==> src/rtl/s_cla_pipe_adder.sv <==
`default_nettype none
// ============================================================================
// Module  : s_cla_pipe_adder
// Brief   : Pipelined signed carry-lookahead adder/subtractor, one BLOCK-bit
//           lookahead group per stage, valid/ready on both sides.
// Revision: 1.0  initial release
// ============================================================================
module s_cla_pipe_adder #(
    parameter int WIDTH = 16,
    parameter int BLOCK = 4
) (
    input  logic             clk,
    input  logic             rst_n,
    input  logic             in_valid,
    output logic             in_ready,
    input  logic [WIDTH-1:0] a,
    input  logic [WIDTH-1:0] b,
    input  logic             sub,
    output logic             out_valid,
    input  logic             out_ready,
    output logic [WIDTH:0]   sum,
    output logic             ovf
);

    localparam int L = WIDTH / BLOCK;

    // Returns {group carry-out, group sum}; every carry is expanded directly
    // from generate/propagate terms and the group carry-in (no internal ripple).
    function automatic logic [BLOCK:0] f_cla(
        input logic [BLOCK-1:0] i_ga,
        input logic [BLOCK-1:0] i_gb,
        input logic             i_ci
    );
        logic [BLOCK-1:0] w_p;
        logic [BLOCK-1:0] w_g;
        logic [BLOCK:0]   w_c;
        logic             w_run;
        w_p    = i_ga | i_gb;
        w_g    = i_ga & i_gb;
        w_c    = '0;
        w_c[0] = i_ci;
        for (int i = 0; i < BLOCK; i++) begin
            w_run = 1'b1;
            for (int j = i; j >= 0; j--) begin
                w_c[i+1] = w_c[i+1] | (w_run & w_g[j]);
                w_run    = w_run & w_p[j];
            end
            w_c[i+1] = w_c[i+1] | (w_run & i_ci);
        end
        return {w_c[BLOCK], i_ga ^ i_gb ^ w_c[BLOCK-1:0]};
    endfunction

    logic w_en;

    for (genvar k = 0; k < L; k++) begin : g_stage
        logic [WIDTH-1:0] w_a_in;
        logic [WIDTH-1:0] w_b_in;
        logic [WIDTH-1:0] w_s_in;
        logic             w_c_in;
        logic             w_v_in;
        logic [BLOCK:0]   w_grp;
        logic [WIDTH-1:0] w_s_nxt;

        logic [WIDTH-1:0] r_a;
        logic [WIDTH-1:0] r_b;
        logic [WIDTH-1:0] r_s;
        logic             r_c;
        logic             r_v;

        if (k == 0) begin : g_head
            // Subtraction folds into the adder: invert b here, carry-in of 1.
            assign w_a_in = a;
            assign w_b_in = b ^ {WIDTH{sub}};
            assign w_s_in = '0;
            assign w_c_in = sub;
            assign w_v_in = in_valid;
        end else begin : g_body
            assign w_a_in = g_stage[k-1].r_a;
            assign w_b_in = g_stage[k-1].r_b;
            assign w_s_in = g_stage[k-1].r_s;
            assign w_c_in = g_stage[k-1].r_c;
            assign w_v_in = g_stage[k-1].r_v;
        end

        assign w_grp = f_cla(w_a_in[k*BLOCK +: BLOCK], w_b_in[k*BLOCK +: BLOCK], w_c_in);

        // Sum bits at and above this group are still zero, so OR merges the slice in.
        assign w_s_nxt = w_s_in | (WIDTH'(w_grp[BLOCK-1:0]) << (k * BLOCK));

        always_ff @(posedge clk or negedge rst_n) begin
            if (!rst_n) begin
                r_a <= '0;
                r_b <= '0;
                r_s <= '0;
                r_c <= 1'b0;
                r_v <= 1'b0;
            end else if (w_en) begin
                r_a <= w_a_in;
                r_b <= w_b_in;
                r_s <= w_s_nxt;
                r_c <= w_grp[BLOCK];
                r_v <= w_v_in;
            end
        end
    end

    logic w_top;
    logic w_unused_ops;

    // Sign-extension bit of the exact result: MSB operand bits plus final carry.
    assign w_top        = g_stage[L-1].r_a[WIDTH-1] ^ g_stage[L-1].r_b[WIDTH-1] ^ g_stage[L-1].r_c;
    assign w_unused_ops = ^{g_stage[L-1].r_a, g_stage[L-1].r_b};

    assign sum       = {w_top, g_stage[L-1].r_s};
    assign ovf       = w_top ^ g_stage[L-1].r_s[WIDTH-1];
    assign out_valid = g_stage[L-1].r_v;
    assign w_en      = !out_valid || out_ready;
    assign in_ready  = w_en;

endmodule
`default_nettype wire
==> config.mk <==
export PLATFORM = ihp-sg13g2
export DESIGN_NAME = s_cla_pipe_adder
export DESIGN_NICKNAME = d
export VERILOG_FILES = /design/src/rtl/s_cla_pipe_adder.sv
export SDC_FILE = /design/constraint.sdc
export NUM_CORES = 1
export LEC_CHECK = 0
export ABC_AREA = 1
export BUFFER_PORTS_ARGS = -buffer_cell sg13g2_buf_2
export CAP_MARGIN = 20
export CORE_MARGIN = 20
export CORE_UTILIZATION = 50
export DETAILED_ROUTE_END_ITERATION = 12
export PLACE_DENSITY = 0.86
export SLEW_MARGIN = 20
export SYNTH_ARGS = -nofsm -noshare
export SYNTH_HDL_FRONTEND = slang
export SYNTH_SLANG_ARGS = --single-unit
==> constraint.sdc <==
create_clock -name clk -period 0.8 [get_ports clk]
set_input_delay 0.08 -clock clk [delete_from_list [all_inputs] [get_ports clk]]
set_output_delay 0.08 -clock clk [all_outputs]
set_load 0.03 [all_outputs]
Word level (Yosys, flattened, before mapping)
Cells that the tools add are included.

cells by class
  bitwise operators = 127
  reduce and logical (&&, ||, !) cells = 2

operators with widths
  cell                                    number
  1-bit bitwise AND                       64
  1-bit OR                                40
  4-bit XOR                               8
  4-bit bitwise AND                       4
  16-bit by 12-bit OR with 16-bit output  1
  16-bit OR                               1
  4-bit OR                                4
  16-bit XOR                              1
  4-bit by 8-bit OR with 8-bit output     1
  1-bit XOR                               3
  1-bit logical NOT                       1
  1-bit logical OR                        1

word-level totals
  logic and storage cells = 149
  output and inout bits = 20
  bits of input ports = 37
  register bits after elaboration = 188

Logic depth before layout (Yosys ltp)
Gate-level depths: netlist of the first run.

  word-level depth = 7
  mapped depth = 10

Least setup slack after synthesis of the first run
Ideal clock, no wire load.

  path type = register to register
  start point = register g_stage[3].r_v (netlist: out_valid)
  end point = register g_stage[3].r_s[0]
  clock period less this slack = 916 ps
  data required time = 678 ps
  cell stages (with the launch flop) = 5
  arrival time = 794 ps
  library setup time = 122 ps
  slack = -116 ps
  path through = dfrbpq_1 nor2b_1 buf_4 buf_4 mux2_1

between the ends
  longest elaborated chain between the ends = 2

RTL lines
  what                    line  source
  from (decl)             68    logic r_v;
  from (signal assigned)  102   r_v <= w_v_in;
  1-bit logical NOT       117   assign w_en = !out_valid || out_ready;
  1-bit logical OR        117
  to (signal assigned)    100   r_s <= w_s_nxt;
  to (decl)               66    logic [WIDTH-1:0] r_s;

Every way passes these cells.
A chain may end at the register's enable or synchronous reset.

Worst setup path after layout of the first run
  start point = register g_stage[3].r_a[15]
  end point = output ovf

between the ends
  longest elaborated chain between the ends = 3

RTL lines
  what                     line  source
  from (decl)              64    logic [WIDTH-1:0] r_a;
  from (signal assigned)   98    r_a <= w_a_in;
  1-bit XOR (2 in series)  111   assign w_top = g_stage[L-1].r_a[WIDTH-1] ^ g_stage[L-1].r_b[WIDTH-1] ^ g_stage[L-1].r_c;
  1-bit XOR                115   assign ovf = w_top ^ g_stage[L-1].r_s[WIDTH-1];
  to (decl)                22    output logic ovf

Every way passes these cells.

==> results of run 1 <==
-- worst max-delay path: stages, from the launching register on --
cell	delay, ns
dfrbpq_2	0.20
xnor2_1	0.11
xnor2_1	0.14
xor2_1	0.15
buf_4	0.13
-- power groups by stage --
stage	Sequential [mW]	Clock, mW	Combinational, mW
after floorplan	10.5	0	3.36
after global placement	10.3	0	4.92
after detailed placement	10.4	0	5.20
after CTS	10.4	2.81	6.95
after global routing	10.8	3.11	9.44
final	10.7	2.93	9.02
-- metrics by stage --
| step | area [µm²] | TNS, ns | cells |
|---|---|---|---|
| floorplan | 8140 | -0.257 | 414 |
| global placement | 9080 | -3.09 | 520 |
| detailed placement | 9080 | -5.97 | 521 |
| CTS | 11100 | -11.98 | 601 |
| global route | 11900 | -24.21 | 610 |
| finish | 11900 | -19.33 | 610 |
-- sequential cells by signal (all words and copies together), names as in the netlist --
signal       cells
g_stage.r_s     40
g_stage.r_a     25
g_stage.r_b     25
g_stage.r_c      4
g_stage.r_v      3
out_valid        1
-- layer usage --
layer / global-route usage (%) / vias to the layer above
Metal4: 0.481 / 8
Metal1: - / 1817
Metal3: 11.2 / 266
Metal5: 0 / -
Metal2: 24.1 / 1946
-- cell type report --
cell class | count | share of cell area, %
Timing Repair Buffer | 183 | 27.1
Sequential cell | 98 | 40.4
Multi-Input combinational cell | 268 | 26.7
Clock buffer | 18 | 3.35
Clock inverter | 14 | 0.639
Inverter | 29 | 1.78
-- final timing paths --
kind / from / to / slack [ns] / cells past startpoint
min reg2reg: g_stage[0].r_b[10] / g_stage[0].r_b[10] / 0.31 / 2
min in group asynchronous: rst_n / g_stage[3].r_s[3] / 0.37 / 2
min: a[2] / g_stage[0].r_c / 0.09 / 5
max: g_stage[3].r_a[15] / ovf / -0.36 / 4
max in group asynchronous: rst_n / g_stage[0].r_a[9] / 0.06 / 5
max reg2reg: g_stage[1].r_b[8] / g_stage[2].r_s[11] / -0.31 / 8
-- kinds of logic (layout without fill, tap and decap cells) --
group | count (synthesis) | after routing
multiplexers | 44 | 44
flip-flops | 98 | 98
XOR/XNOR | 27 | 27
AND/OR/NAND/NOR | 143 | 143
buffers and inverters | 48 | 244
AO/OA/AOI/OAI | 54 | 54
-- synth_stat cells, drive strengths merged --
library cell / n
dfrbpq: 98
nand2: 70
mux2: 44
nor2: 39
inv: 29
a21oi: 26
o21ai: 23
xnor2: 22
buf: 19
nand3: 18
nand2b: 10
a22oi: 5
xor2: 5
nand3b: 3
nor2b: 2
or2: 1
-- timing repair --
item / 4_1_cts / 5_1_grt
resized for setup: 123 / 105
endpoints found under the setup margin: 95 / 112
pin swaps: 9 / 22
hold endpoints to repair: 29 / 0
hold buffers: 28 / 0
setup buffers: 20 / 16
==> run_results.csv, run 1 <==
group,metric,value,unit
status,outcome,"finished, violations left",
status,violations,"fanout limit, setup timing",
global_routing,antenna_found_initial,0,
synth,yosys.area_share.simple,14.1,%
die,start_util,52.6,%
cts,root_buffer,"buf_4",
global_routing,grt_pass1_wl,27.0,mm
sta,drv_fanout,1,
cts,htree_levels,4,
pwr,p_leak,369,nW
global_routing,overflow,0,
cells_and_area,seq_area,0.00482,mm²
placement,post-place-ws,-0.113,ns
pwr,p_int,15.9,mW
route,wl_metal2,11.1,mm
pwr,p_sw_share,29.8,%
sta,worstMarginPinSlew,0.199,ns
synth,ys_warn_count,1,
synth,synthMuxAreaShare,9.91,%
placement,dp_hpwl,10.1,mm
cells_and_area,final_common_cell,"dfrbpq_1",
worst_setup_path,cp.required,0.72,ns
synth,yosysSeqAreaShare,59.6,%
sta,rsz0062_at_grt,"yes",
cells_and_area,final_core_util,77.8,%
synth,syn_nets,451,
synth,synthDistinctLibCells,26,
cells_and_area,layout.nets,634,
die,die_h,167,µm
die,core,0.0153,mm²
sta,hold_viol,0,
synth,synth_area_per_cell,19.5,µm²
worst_setup_path,critPathLaunchType,"flop",
die,die_area,0.0279,mm²
cells_and_area,layout-drive-gt1-share,41.1,%
sta,min_period,1.16,ns
placement,io_buffer_count,56,
synth,syn-cell-area,0.00806,mm²
route,detail-route-antenna-nets,0,
route,drt_iter0_drc,388,
synth,synth_compound_area_share,6.33,%
sta,setup_violations,99,
cts,cts-buffers-inserted,17,
global_routing,grt_max_degree,17,
synth,netlist.top_cell.by_area,"dfrbpq_1",
route,routed.top_layer,"Metal5",
worst_setup_path,critPathMaxFanout,2,
pwr,p_total,22.6,mW
cts,cts_tree,"done",
min_path,hp-class,"input pin to flop",
sta,fin_ws,-0.360,ns
synth,synth.area.top_cells,"dfrbpq_1 (60%), mux2_1 (9.9%), nand2_1 (5.9%), xnor2_1 (4.0%), nor2_1 (3.5%)",
global_routing,grt_pass1_vias,3898,
cells_and_area,n_antenna_cell,0,
cts,clock_path_buffers,2,
route,viasPerCell,6.62,
route,avgRoutedWirePerCell,35.5,µm
synth,synth_comb_area_leader,"simple AND/OR/NAND/NOR gates",
sta,finalMaxSlewViolations,0,
pwr,power_frac_comb,39.8,%
sta,timing.final.crit_share,145,%
sta,clock-skew-final,0.00631,ns
synth,synthXorXnorAreaFrac,4.86,%
die,ios,57,
cts,clk_latency,0.35,ns
cells_and_area,fillCellCount,469,
route,metal4RoutedLength,2.31,mm
cells_and_area,layout_common_cells,"dfrbpq_1 (86), buf_2 (62), nand2_2 (45)",
die,die_x,167,µm
placement,globalplace.congestion,0.502,
worst_setup_path,crit_type,"flop to primary output",
cells_and_area,multi_input_area,0.00318,mm²
route,routed-wl-metal3,8.22,mm
die,placementRows,32,
synth,syn_inst,414,
die,taps,0,
job,cap_violations,0,
cells_and_area,area_delta_synth_final,48.1,%
cts,clkTransAtPathRegs,0.04,ns
cts,clock-sinks,98,
worst_setup_path,critPathCaptureType,"primary output",
pwr,power.net_switching,6.75,mW
route,vias,4037,
sta,fmax,862,MHz
global_routing,grt.total_usage,8.52,%
route,drc_errors,0,
pwr,pwr-share-seq,47.2,%
route,firstDrtPassIters,5,
synth,synth_top_area_share,59.6,%
pwr,ir_drop,21000,µV
synth,ys_ff_latch,98,
pwr,clkPwrFrac,13.0,%
route,drt_wl_total,21.6,mm
worst_setup_path,cp.arrival,1.08,ns
sta,hold_ws,0.0900,ns
sta,slew_headroom,92.1,%
pwr,p_per_area,1900,mW/mm²
(Power assumes the default switching activity.)
==> run 2: changes to the inputs <==
RECOVER_POWER = 100   (was unset)
==> run 2 against run 1 <==
Effect of this change:
- the flow still finishes with violations (fanout limit, setup timing)
- maximum frequency about the same
- largest power group unchanged
- die area unchanged
- core utilization down 0.26 points
- register-to-register slack worse by 0.02 ns
- total power down 0.10%
- cell count unchanged
- worst hold slack better by 0.00053 ns
- flip-flop and latch count unchanged
==> run_results.csv, run 2 (same netlist as run 1, synthesis figures left out) <==
group,metric,value,unit
route,drt_iter0_drc,328,
global_routing,grt_pass1_wl,27.0,mm
worst_setup_path,crit_type,"flop to primary output",
global_routing,grt.total_usage,8.52,%
cts,cts-buffers-inserted,17,
die,ios,57,
die,die_x,167,µm
global_routing,grt_pass1_vias,3898,
pwr,p_per_area,1900,mW/mm²
min_path,min-delay-start,"a[2]",
cells_and_area,layout_common_cells,"dfrbpq_1 (86), buf_2 (60), nand2_2 (45)",
route,vias,4060,
worst_setup_path,r2r-start,"out_valid",
die,taps,0,
route,wl_metal2,11.1,mm
die,core,0.0153,mm²
worst_setup_path,cp.required,0.72,ns
worst_setup_path,cp.arrival,1.08,ns
cts,clock-sinks,98,
placement,place_inst,521,
route,viasPerCell,6.66,
cells_and_area,stdcell_area,0.0119,mm²
worst_setup_path,critPathTopFamily,"XOR/XNOR gates",
cells_and_area,final_cells,610,
pwr,ir_drop,20900,µV
cells_and_area,top_regs,"g_stage.r_s (40), g_stage.r_a (25), g_stage.r_b (25)",
route,detail-route-antenna-nets,0,
sta,drv_fanout,1,
sta,timing.final.crit_share,145,%
cts,clk_latency,0.35,ns
cells_and_area,layout.nets,634,
sta,hold_viol,0,
cells_and_area,final_common_cell,"dfrbpq_1",
cts,htree_levels,4,
sta,finalMaxSlewViolations,0,
worst_setup_path,critPathCaptureType,"primary output",
sta,tns,-30.94,ns
placement,dp_hpwl,10.1,mm
placement,globalplace.congestion,0.502,
min_path,holdPathStages,5,
worst_setup_path,r2r_cells,9,
global_routing,overflow,0,
status,outcome,"finished, violations left",
die,die_h,167,µm
route,drt_wl_total,21.7,mm
route,avgRoutedWirePerCell,35.6,µm
cells_and_area,top_register,"g_stage.r_s",
worst_setup_path,critPathMaxStageDelay,0.20,ns
route,drc_errors,0,
cts,root_buffer,"buf_4",
sta,min_period,1.16,ns
job,cap_violations,0,
worst_setup_path,cpMaxStageDelayCell,"dfrbpq_2",
die,die_area,0.0279,mm²
die,placementRows,32,
cells_and_area,area_delta_synth_final,47.6,%
cts,clock_path_buffers,2,
worst_setup_path,critPathLaunchType,"flop",
min_path,min_to,"g_stage[0].r_c",
cells_and_area,n_antenna_cell,0,
sta,fin_ws,-0.360,ns
sta,clock-skew-final,0.00690,ns
route,routed-wl-metal3,8.23,mm
route,metal4RoutedLength,2.33,mm
sta,fmax,862,MHz
min_path,hp-class,"input pin to flop",
global_routing,antenna_found_initial,0,
cells_and_area,fillCellCount,475,
cells_and_area,layout-drive-gt1-share,40.3,%
cts,cts_tree,"done",
worst_setup_path,cpMostUsedCell,"xnor2_1",
global_routing,grt_max_degree,17,
placement,place_area,0.00908,mm²
die,start_util,52.6,%
sta,rsz0062_at_grt,"yes",
worst_setup_path,path_cells,"xnor2_1 > xnor2_1 > xor2_1 > buf_4",
placement,io_buffer_count,56,
route,firstDrtPassIters,5,
cts,clkTransAtPathRegs,0.04,ns
sta,slew_headroom,89.2,%
sta,setup_violations,185,
worst_setup_path,reg2reg_to,"g_stage[2].r_a[12]",
sta,hold_ws,0.0905,ns
sta,worstMarginPinSlew,0.271,ns
status,violations,"fanout limit, setup timing",
worst_setup_path,critPathMaxFanout,2,
worst_setup_path,r2r_slack,-0.33,ns
cells_and_area,largest_reg_flops,40,
pwr,p_leak,370,nW
worst_setup_path,path_buf_inv,1,
run 2: changes by cell type in the layout (fill, tap and decap cells not counted):
cell,before,now
buf_8,36,34
buf_2,62,60
nor2b_2,2,1
buf_1,38,42
nor2b_1,0,1
run 2: where the power goes:
group / total, mW / switching (mW) / internal, mW
Clock: 2.93 / 1.35 / 1.58
Sequential: 10.7 / 1.10 / 9.58
Combinational: 9.00 / 4.28 / 4.71
Total: 22.6 / 6.74 / 15.9
run 2: worst register-to-register path, stage delays in order, from the launching register on:
cell and delay (ns):
dfrbpq_2 0.20, nor2b_1 0.17, buf_1 0.12, buf_2 0.08
buf_8 0.09, buf_16 0.10, buf_16 0.08, buf_16 0.07
nor2_2 0.03, a21oi_2 0.07
run 2: worst max path at each step:
stage                                     to  slack, ns  cells past startpoint          startpoint
after floorplan               g_stage[0].r_c      -0.02                      5           out_valid
after global placement    g_stage[2].r_a[13]      -0.08                      4           out_valid
after detailed placement  g_stage[2].r_a[13]      -0.11                      4           out_valid
after CTS                                ovf      -0.36                      4  g_stage[3].r_a[15]
after global routing                     ovf      -0.48                      4  g_stage[3].r_a[15]
final                                    ovf      -0.36                      4  g_stage[3].r_a[15]
run 2: final cells by class:
class / instances / area [µm²] / area share, %
clock buffer: 18 / 399 / 3.36
clock inverter: 14 / 76.2 / 0.641
inverter: 29 / 212 / 1.79
multi-input combinational: 268 / 3180 / 26.7
sequential: 98 / 4820 / 40.6
timing repair buffer: 183 / 3200 / 26.9
run 2: timing repair:
action                                 in CTS  in global routing
setup buffers                              20                 16
endpoints found under the hold margin      29                  0
hold buffers                               28                  0
pin swaps                                   9                 22
setup endpoints to repair                  95                112
resized for setup                         123                105
run 2: per-layer routing:
metal	up-vias	global-route usage, %	part of all wire (%)
Metal5	-	0	0.078
Metal2	1955	24.1	51
Metal4	4	0.481	11
Metal3	287	11.2	38
Metal1	1814	-	-
run 2: stage by stage:
step	total power, mW	worst slack (ns)	util, %
6_report	22.6	-0.360	77.6
5_1_grt	23.4	-0.477	77.6
4_1_cts	20.2	-0.356	72.7
3_5_place_dp	15.6	-0.113	59.3
3_3_place_gp	15.2	-0.0803	59.2
2_1_floorplan	13.9	-0.0156	-
==> run 3: changes to the inputs <==
--- a/config.mk
+++ b/config.mk
@@ -9,6 +9,8 @@
 export BUFFER_PORTS_ARGS = -buffer_cell sg13g2_buf_2
 export CAP_MARGIN = 20
+export CORE_ASPECT_RATIO = 0.75
 export CORE_MARGIN = 20
 export CORE_UTILIZATION = 50
+export CTS_CLUSTER_DIAMETER = 30
 export DETAILED_ROUTE_END_ITERATION = 12
 export PLACE_DENSITY = 0.86
==> constraint.sdc (replaced) <==
create_clock -name clk -period 0.8 [get_ports clk]
set_input_delay 0.08 -clock clk [delete_from_list [all_inputs] [get_ports clk]]
set_output_delay 0.08 -clock clk [all_outputs]
set_load 0.1 [all_outputs]
==> run 3 against run 2 <==
Effect of this change:
- the flow still finishes with violations (fanout limit, setup timing)
- first-iteration DRC count fell by 12%
- die area rose by 0.38%
- cell area rose by 6.1%
- setup slack got worse by 0.037 ns
- clock power rose by 60%
- sequential power barely moved
- via count fell by 0.89%
- critical endpoint unchanged
- largest cell class unchanged
==> run_results.csv, run 3 (same netlist as run 1, synthesis figures left out) <==
group,metric,value,unit
route,viasPerCell,6.43,
sta,finalMaxSlewViolations,0,
sta,fmax,835,MHz
worst_setup_path,critPathLaunchType,"flop",
die,placementRows,28,
placement,globalplace.congestion,0.520,
cells_and_area,largest_reg_flops,40,
route,firstDrtPassIters,5,
status,violations,"fanout limit, setup timing",
cells_and_area,final_common_cell,"dfrbpq_1",
placement,dp_hpwl,10.1,mm
sta,rsz0062_at_grt,"yes",
route,vias,4024,
pwr,ir_drop,33400,µV
placement,post-place-ws,-0.567,ns
placement,io_buffer_count,56,
global_routing,antenna_found_initial,0,
cells_and_area,n_antenna_cell,0,
cells_and_area,layout-drive-gt1-share,39.6,%
sta,setup_violations,101,
worst_setup_path,crit_type,"flop to primary output",
cells_and_area,layout_common_cells,"dfrbpq_1 (89), buf_1 (65), buf_16 (54)",
sta,slew_headroom,89.6,%
pwr,p_total,27.0,mW
status,outcome,"finished, violations left",
cts,clk_latency,0.30,ns
pwr,p_per_area,2140,mW/mm²
job,cap_violations,0,
cts,htree_levels,4,
route,drc_errors,0,
cells_and_area,final_cells,626,
cts,clock-sinks,98,
cells_and_area,top_regs,"g_stage.r_s (40), g_stage.r_a (25), g_stage.r_b (25)",
route,drt_wl_total,21.3,mm
sta,fin_ws,-0.397,ns
sta,min_period,1.20,ns
die,core,0.0155,mm²
worst_setup_path,critPathCaptureType,"primary output",
route,wl_metal2,11.1,mm
die,ios,57,
die,start_util,52.0,%
sta,timing.final.crit_share,150,%
placement,place_inst,532,
cells_and_area,top_register,"g_stage.r_s",
global_routing,grt.total_usage,9.08,%
global_routing,grt_pass1_wl,28.2,mm
worst_setup_path,cp.required,0.72,ns
die,die_area,0.0280,mm²
cells_and_area,layout.nets,651,
sta,clock-skew-final,0.00832,ns
pwr,p_leak,357,nW
die,die_x,187,µm
die,die_h,150,µm
route,routed-wl-metal3,8.65,mm
die,taps,0,
worst_setup_path,cp.arrival,1.12,ns
sta,drv_fanout,1,
global_routing,grt_max_degree,17,
route,drt_iter0_drc,290,
cts,cts-buffers-inserted,17,
global_routing,grt_pass1_vias,3890,
worst_setup_path,critPathMaxFanout,2,
cts,root_buffer,"buf_8",
cts,clkTransAtPathRegs,0.03,ns
global_routing,overflow,0,
cts,cts_tree,"done",
sta,tns,-19.62,ns
cells_and_area,fillCellCount,440,
sta,worstMarginPinSlew,0.261,ns
sta,hold_viol,0,
min_path,hp-class,"input pin to flop",
cts,clock_path_buffers,2,
route,detail-route-antenna-nets,0,
route,avgRoutedWirePerCell,34.1,µm
cells_and_area,area_delta_synth_final,56.5,%
sta,hold_ws,0.0218,ns
route,metal4RoutedLength,1.56,mm
[run 3: changes by cell type in the layout (fill, tap and decap cells not counted), sizes merged]
cell / before / now
buf: 173 / 196
dlygate4sd3: 28 / 21
[run 3: metal layers]
| layer | GRT usage (%) | part of all wire (%) | vias to the layer above |
|---|---|---|---|
| Metal5 | 0 | 0 | - |
| Metal4 | 0.458 | 7.3 | 0 |
| Metal3 | 13.3 | 41 | 213 |
| Metal2 | 23.8 | 52 | 1956 |
| Metal1 | - | - | 1855 |
[run 3: through the flow]
stage	util [%]	cell area, µm²
final	81.4	12600
after global routing	81.4	12600
after CTS	77.4	12000
after detailed placement	61.0	9460
after global placement	60.9	9440
after floorplan	-	8680
[run 3: worst paths after layout]
kind | from | end | slack [ns] | cells after the start
worst max-delay path | g_stage[3].r_c | ovf | -0.40 | 4
worst min-delay path | b[5] | g_stage[0].r_b[5] | 0.02 | 3
worst max register to register | out_valid | g_stage[2].r_b[12] | -0.29 | 9
worst min register to register | g_stage[0].r_b[13] | g_stage[0].r_b[13] | 0.29 | 2
max in group asynchronous | rst_n | g_stage[3].r_s[3] | 0.10 | 3
min in group asynchronous | rst_n | g_stage[2].r_b[12] | 0.15 | 1
[run 3: what timing repair did]
action	4_1_cts	5_1_grt
setup buffers	25	30
pin swaps	17	25
hold buffers	21	0
setup endpoints to repair	108	110
resized for setup	145	71
hold endpoints to repair	21	0
[run 3: worst max-delay path: stages, from the launching register on]
cell and delay (ns):
dfrbpq_2 0.19, xnor2_1 0.11, xnor2_1 0.14, xor2_1 0.23, buf_16 0.14
[run 3: cell type report]
| class | count | area [µm²] | area share [%] |
|---|---|---|---|
| Clock buffer | 17 | 749 | 5.94 |
| Clock inverter | 14 | 76.2 | 0.604 |
| Inverter | 29 | 191 | 1.51 |
| Multi-Input combinational cell | 268 | 3200 | 25.4 |
| Sequential cell | 98 | 4820 | 38.2 |
| Timing Repair Buffer | 200 | 3580 | 28.4 |
[run 3: power by group]
part / switching (mW) / internal [mW]
Clock: 1.63 / 3.05
Combinational: 5.86 / 5.73
Sequential: 1.14 / 9.58
